`src/rtl/ba201v32i_core_wbu.sv`:
```
// Write-back unit: arbitrates ALU and load results into one registered
// register-file write port, and tracks loads in flight for hazard detection.
module ba201v32i_core_wbu #(
  parameter int unsigned LOAD_PRIO = 1
) (
  input  logic        clk,
  input  logic        rst,
  input  logic        wbu_i_alu_valid,
  input  logic [4:0]  wbu_i_alu_rd_addr,
  input  logic [31:0] wbu_i_alu_data,
  output logic        wbu_o_alu_ready,
  input  logic        wbu_i_lsu_valid,
  input  logic [4:0]  wbu_i_lsu_rd_addr,
  input  logic [31:0] wbu_i_lsu_data,
  output logic        wbu_o_lsu_ready,
  input  logic        wbu_i_iss_load,
  input  logic [4:0]  wbu_i_iss_rd_addr,
  input  logic [4:0]  wbu_i_rs1_addr,
  input  logic [4:0]  wbu_i_rs2_addr,
  output logic        wbu_o_stall,
  output logic        wbu_o_rs1_fwd,
  output logic        wbu_o_rs2_fwd,
  output logic [4:0]  wbu_o_rd_addr,
  output logic        wbu_o_rd_wen,
  output logic [31:0] wbu_o_rd_data
);

  localparam int  DATA_W  = 32;
  localparam bit  LOAD_WINS = (LOAD_PRIO != 0);

  logic [31:1]       pend_p0;
  logic [31:0]       pend_all;
  logic [31:0]       pend_nxt;
  logic              alu_acc;
  logic              lsu_acc;
  logic              any_acc;
  logic [4:0]        win_addr;
  logic [DATA_W-1:0] win_data;
  logic              iss_set;

  logic              rd_vld_p0;
  logic [4:0]        rd_addr_p0;
  logic [DATA_W-1:0] rd_data_p0;

  // x0 is never pending; padding bit 0 lets addresses index directly.
  assign pend_all = {pend_p0, 1'b0};

  assign wbu_o_alu_ready = wbu_i_alu_valid & (~wbu_i_lsu_valid | ~LOAD_WINS);
  assign wbu_o_lsu_ready = wbu_i_lsu_valid & (~wbu_i_alu_valid | LOAD_WINS);

  assign alu_acc  = wbu_i_alu_valid & wbu_o_alu_ready;
  assign lsu_acc  = wbu_i_lsu_valid & wbu_o_lsu_ready;
  assign any_acc  = alu_acc | lsu_acc;
  assign win_addr = lsu_acc ? wbu_i_lsu_rd_addr : wbu_i_alu_rd_addr;
  assign win_data = lsu_acc ? wbu_i_lsu_data    : wbu_i_alu_data;

  // Stall uses this cycle's pending bits only; a same-cycle return does not
  // release the stall until the following cycle.
  assign wbu_o_stall = pend_all[wbu_i_rs1_addr]
                     | pend_all[wbu_i_rs2_addr]
                     | (wbu_i_iss_load & pend_all[wbu_i_iss_rd_addr]);

  assign iss_set = wbu_i_iss_load & ~wbu_o_stall & (wbu_i_iss_rd_addr != 5'd0);

  // Clear before set so a same-register issue and return leaves it pending.
  always_comb begin
    pend_nxt = pend_all;
    if (lsu_acc)
      pend_nxt[wbu_i_lsu_rd_addr] = 1'b0;
    if (iss_set)
      pend_nxt[wbu_i_iss_rd_addr] = 1'b1;
    pend_nxt[0] = 1'b0;
  end

  always_ff @(posedge clk) begin
    if (rst)
      pend_p0 <= '0;
    else
      pend_p0 <= pend_nxt[31:1];
  end

  // ---- stage p0: registered register-file write ----
  always_ff @(posedge clk) begin
    if (rst) begin
      rd_vld_p0  <= 1'b0;
      rd_addr_p0 <= '0;
      rd_data_p0 <= '0;
    end else begin
      rd_vld_p0 <= any_acc & (win_addr != 5'd0);
      if (any_acc) begin
        rd_addr_p0 <= win_addr;
        rd_data_p0 <= win_data;
      end
    end
  end

  assign wbu_o_rd_wen  = rd_vld_p0;
  assign wbu_o_rd_addr = rd_addr_p0;
  assign wbu_o_rd_data = rd_data_p0;

  assign wbu_o_rs1_fwd = rd_vld_p0 & (wbu_i_rs1_addr != 5'd0) & (wbu_i_rs1_addr == rd_addr_p0);
  assign wbu_o_rs2_fwd = rd_vld_p0 & (wbu_i_rs2_addr != 5'd0) & (wbu_i_rs2_addr == rd_addr_p0);

endmodule

```
`config.mk`:
```
export PLATFORM = asap7
export DESIGN_NAME = ba201v32i_core_wbu
export DESIGN_NICKNAME = d
export VERILOG_FILES = /design/src/rtl/ba201v32i_core_wbu.sv
export SDC_FILE = /design/constraint.sdc
export NUM_CORES = 1
export LEC_CHECK = 0
export ABC_AREA = 1
export BUFFER_PORTS_ARGS = -buffer_cell BUFx4_ASAP7_75t_R
export CAP_MARGIN = 10
export CORE_MARGIN = 1
export CORE_UTILIZATION = 36
export CORNER = BC
export CTS_CLUSTER_SIZE = 20
export DETAILED_ROUTE_END_ITERATION = 8
export PLACE_DENSITY = 0.57
export REMOVE_ABC_BUFFERS = 1
export SKIP_LAST_GASP = 1
export SLEW_MARGIN = 20
export SYNTH_ARGS = -nofsm -noshare
export SYNTH_HDL_FRONTEND = slang
export SYNTH_SLANG_ARGS = --single-unit
```
`constraint.sdc`:
```
# times in ps, capacitances in fF
create_clock -name clk -period 260 [get_ports clk]
set_input_delay 0 -clock clk [delete_from_list [all_inputs] [get_ports clk]]
set_output_delay 0 -clock clk [all_outputs]
set_load 3 [all_outputs]
```
* Yosys cells after proc, flatten, opt, wreduce, memory -nomap -nowiden *
Index checks and enable logic that the tools add are counted.

storage, ports and cells
  input port bits = 94
  word-level logic and storage cells = 50
  output and inout port bits = 43
  register bits after elaboration = 69

operators by class
  equality and inequality tests = 2
  bitwise logic cells = 18
  multiplexer cells = 14
  order comparisons = 6
  reductions and logical operators = 6

operators with widths
  operator                                                                             count
  32-bit 2-to-1 mux                                                                    3
  32-bit bitwise AND                                                                   1
  32-bit inverter                                                                      1
  32-bit OR                                                                            1
  5-bit by 6-bit < comparator with 1-bit output, second input constant                 4
  5-bit nonzero test                                                                   4
  1-bit binary-select mux with 5-bit select                                            3
  1-bit bitwise AND                                                                    10
  1-bit demux with 5-bit select                                                        2
  5-bit == test                                                                        2
  5-bit by 1-bit greater-or-equal comparator with 1-bit output, second input constant  2
  1-bit 2-to-1 mux                                                                     5
  5-bit 2-to-1 mux                                                                     1
  1-bit OR                                                                             3
  1-bit logical AND                                                                    2
  1-bit inverter                                                                       2

* Depth between registers and ports, before layout *
  depth after elaboration = 9
  depth in mapped cells = 14

* Worst setup path after synthesis *
No wires, ideal clock.

  path kind = register to register
  start = reg pend_p0[16] in the netlist's numbering
  end = reg pend_p0[12] in the netlist's numbering
  setup slack = 62.5 ps
  cell stages (with the launch flop) = 14
  library setup time = 11.6 ps
  arrival time = 185.9 ps
  cell sequence = DFFHQNx1 -> INVx1 -> NAND2x1 -> AOI21x1 -> OAI21x1 -> NAND2x1 -> NOR2x1 -> NAND2x1 -> NAND2x1 -> NAND2x1 -> NOR2x2 -> BUFx6f -> NAND3x1 -> AOI21x1

between the ends
  word-level cells in the longest chain between the ends = 8
  elaborated cells between the ends (all ways) = 13

ends and longest elaborated chain
  item                                                                 line        source
  from (decl)                                                          31          logic [31:1] pend_p0;
  from (signal assigned)                                               79          pend_p0 <= pend_nxt[31:1];
  1-bit binary-select mux with 5-bit select, on equally long branches  59, 60, 61
  1-bit 2-to-1 mux, on equally long branches                           59, 60, 61
  1-bit OR or 1-bit bitwise AND (tied branches)                        60, 61
  1-bit OR (*)                                                         61          | (wbu_i_iss_load & pend_all[wbu_i_iss_rd_addr]);
  1-bit inverter (*)                                                   63          assign iss_set = wbu_i_iss_load & ~wbu_o_stall & (wbu_i_iss_rd_addr != 5'd0);
  1-bit bitwise AND (*) (2 in a row)                                   63
  32-bit 2-to-1 mux (*)                                                70          if (iss_set)

Every way passes the cells marked *; elsewhere a longest branch is shown, timed or not. The select of a mux whose other input is x is not followed.
A chain may end at the register's enable or synchronous reset.

* Worst setup path after layout *
  start = reg pend_p0[18] in the netlist's numbering
  end = out wbu_o_stall

between the ends
  word-level cells in the longest chain between the ends = 4
  elaborated cells between the ends (all ways) = 9

ends and longest elaborated chain
  item                                                                 line        source
  1-bit binary-select mux with 5-bit select, on equally long branches  59, 60, 61
  1-bit 2-to-1 mux, on equally long branches                           59, 60, 61
  1-bit OR or 1-bit bitwise AND (tied branches)                        60, 61
  1-bit OR (*)                                                         61
  to (decl)                                                            20          output logic wbu_o_stall,

Marked as above.

==> summary.txt <==
Status
  – Outcome: finished, final reports clean

Drt
  – Via count: 6719
  – Final ANT Viol Nets: 0
  – Starting DRT DRC Count: about 130
  – WL per Instance: 2.14 µm
  – Drt via density: 6.72
  – Initial DRT Pass Iterations: 4
  – Remaining DRCs: 0
  – DRT Wirelength: 2.14 mm

Setup path
  – Crit path cell chain: INVx2 > OAI21x1 > NOR2x1 > OAI21x1 > NAND2x1 > NOR2x1 > NAND2x1 > NAND2x1 > NAND2x1 > NOR2x2 > BUFx16f > INVx2 > BUFx4
  – Crit end category: output pin
  – WS Path Type: register to output pin
  – Crit Path Max Fanout: 8
  – Worst path max stage delay: 46 ps
  – Slowest-stage cell, CP: DFFHQNx1
  – Worst setup SP type: register
  – CP Data Required Time: 260 ps
  – Most frequent CP cell: NAND2x1
  – CP arrival: 248 ps

Floorplan
  – I/O pins: 137
  – Die height: between 15 and 20 µm
  – Die boundary width: 16.5 µm
  – Initial core utilization: between 30% and 40%
  – DIE AREA: 272 µm²
  – Cell Rows: 53
  – Floorplan core area: between 200 and 250 µm²

Clock network
  – CTS tree: done
  – CTS buffer count: 9
  – H-tree depth: 3
  – CTS root buf: BUFx4
  – Clock-pin slew on the worst setup and hold paths: approximately 19 ps
  – Worst-skew pair later-pin latency: 48 ps
  – Clock sink count: 69
  – CTS Buffer Depth: 2

Synth
  – Post-synthesis sequential area ratio: between 20% and 30%
  – Yosys warning total: 1
  – Cell Area, Synth: roughly 76 µm²
  – Post-synth cell types: 30
  – Synth top area cells: DFFHQNx1, AOI21x1, AO21x1
  – Syn avg cell area: 0.117 µm²
  – Number of synthesized register bits: 69
  – Synth area leader: DFFHQNx1
  – Share of the synthesized area in the top cell type: a little over a quarter
  – Post-Syn Instances: 647

Min path
  – Hold Path Class: input port to register

GRT
  – Largest net degree at the start of global routing: 48
  – Vias in the first global route: 6659
  – Remaining global-route overflow: 0
  – Total Routing Usage GR: 9.61%
  – Global-route wire length before repair: 3.28 mm

Power
  – Total power: 1.15 mW
  – Power density over the cells: 11300 mW/mm²
  – VDD IR-drop max: 3450 µV
  – Pleak: 61.4 nW

Final layout
  – Final Net Count: 983
  – Number of fillers in the final layout: 1029
  – Most common cell after layout, fill and taps aside: BUFx4
  – Most frequent cells in the layout: BUFx4, BUFx2, AO21x1, INVx1, NOR2x1
  – P&R area growth vs syn: 35.0%
  – Diode count: 0
  – Ratio of cells with drive above 1 in the final layout: 39.1%

Timing
  – Final Hold Viols: 0
  – Final TNS setup: 0 ps
  – RSZ-0062 raised after global routing: false
  – FMAX: 4030 MHz
  – Slew Viols, Final: 0
  – Setup Skew: 3.14 ps
  – Tcrit/Tclk final: 95.3%
  – Relative slew slack: 61.0%
  – Final setup viols: 0
  – Worst-margin pin slew: 125 ps
  – Final Critical Period: 248 ps

Placed design
  – Global placement routability congestion: 0.592
  – HPWL after DPL: around 1.7 mm
  – Port bufs: 136

Run
  – Max_cap viols: 0
area by class of cell:
class,count,area [µm²],area share [%]
Timing Repair Buffer,276,24.9,24.4
Tap cell,106,3.09,3.02
Multi-Input combinational cell,451,47.8,46.8
Clock inverter,4,0.598,0.585
Sequential cell,69,20.1,19.7
Clock buffer,12,1.82,1.78
Inverter,82,3.78,3.69
metal layers:
metal  wire length, µm  global-route usage (%)
M2                 763                    20.3
M3                1070                    20.5
M4                 192                    2.90
M5                 116                    2.87
M6                   0                       0
M7                   0                       0
metrics by stage:
stage / hold slack (ps) / instance area, µm² / instances / setup WS [ps] / utilization (%)
after detailed placement: 34.5 / 90.0 / 857 / 24.5 / 43.4
after floorplan: -5.27 / 71.7 / 602 / 21.1 / -
after CTS: 0.0341 / 101 / 988 / 2.94 / 48.8
after global routing: 0.888 / 102 / 1000 / 0.368 / 49.4
final: 1.95 / 102 / 1000 / 12.1 / 49.4
after global placement: 34.3 / 90.0 / 857 / 24.9 / 43.4
registers in the layout (all words and copies together), names as in the netlist:
register and count:
wbu_o_rd_data 32, pend_p0 31, wbu_o_rd_addr 5, wbu_o_rd_wen 1
synthesized netlist by cell type:
library cell and instances:
AND5x1 2, INVx4 1, INVx2 1, AND2x2 40, INVx1 78, NAND2x1 20
NOR3x1 1, NOR2x2 1, AOI22x1 8, NAND2x2 1, OAI22x1 7, INVx5 1
DFFHQNx1 69, BUFx3 9, NOR2x1 73, AND3x1 38, INVx3 1, AO21x1 75
OAI21x1 42, OA21x2 4, BUFx2 28, XOR2x2 2, AOI21x1 57, OR3x1 9
AND4x1 1, AO22x1 32, NAND3x1 31, OA211x2 2, AOI211x1 5, BUFx6f 8
power by group:
group	internal, mW	total, mW	switching [mW]
Clock	0.197	0.366	0.169
Combinational	0.184	0.359	0.175
Sequential	0.417	0.427	0.0100
kinds of logic after synthesis:
| group | after synthesis | share of synthesized area, % |
|---|---|---|
| xor+xnor | 2 | 0.424 |
| flops | 69 | 26.6 |
| compound gates | 232 | 34.4 |
| simple gates | 217 | 28.4 |
| buf+inv | 127 | 10.2 |
what timing repair did:
action                     CTS  global route
pin swaps                    0             4
setup endpoints to repair    1             1
hold endpoints to repair    38             2
setup buffers                5            10
resized for setup            5             3
hold buffers               109             2
gates cloned                 1             0
worst paths after layout:
path	startpoint	to	slack [ps]	depth (start not counted)
worst min register to register	wbu_o_rd_addr[0]	wbu_o_rd_addr[0]	52	2
worst min-delay path	wbu_i_lsu_rd_addr[0]	wbu_o_rd_addr[0]	2	5
worst max-delay path	pend_p0[18]	wbu_o_stall	12	13
worst max register to register	pend_p0[18]	pend_p0[31]	33	14
worst max-delay path, delay by kind of cell, from the launching register on:
family | cells | cell delay, ps
AOI/OAI and AO/OA | 2 | 18
buffers and inverters | 4 | 53
DFF | 1 | 46
and+or+nand+nor | 7 | 78
Note: power is estimated with default switching activity, not from simulation.
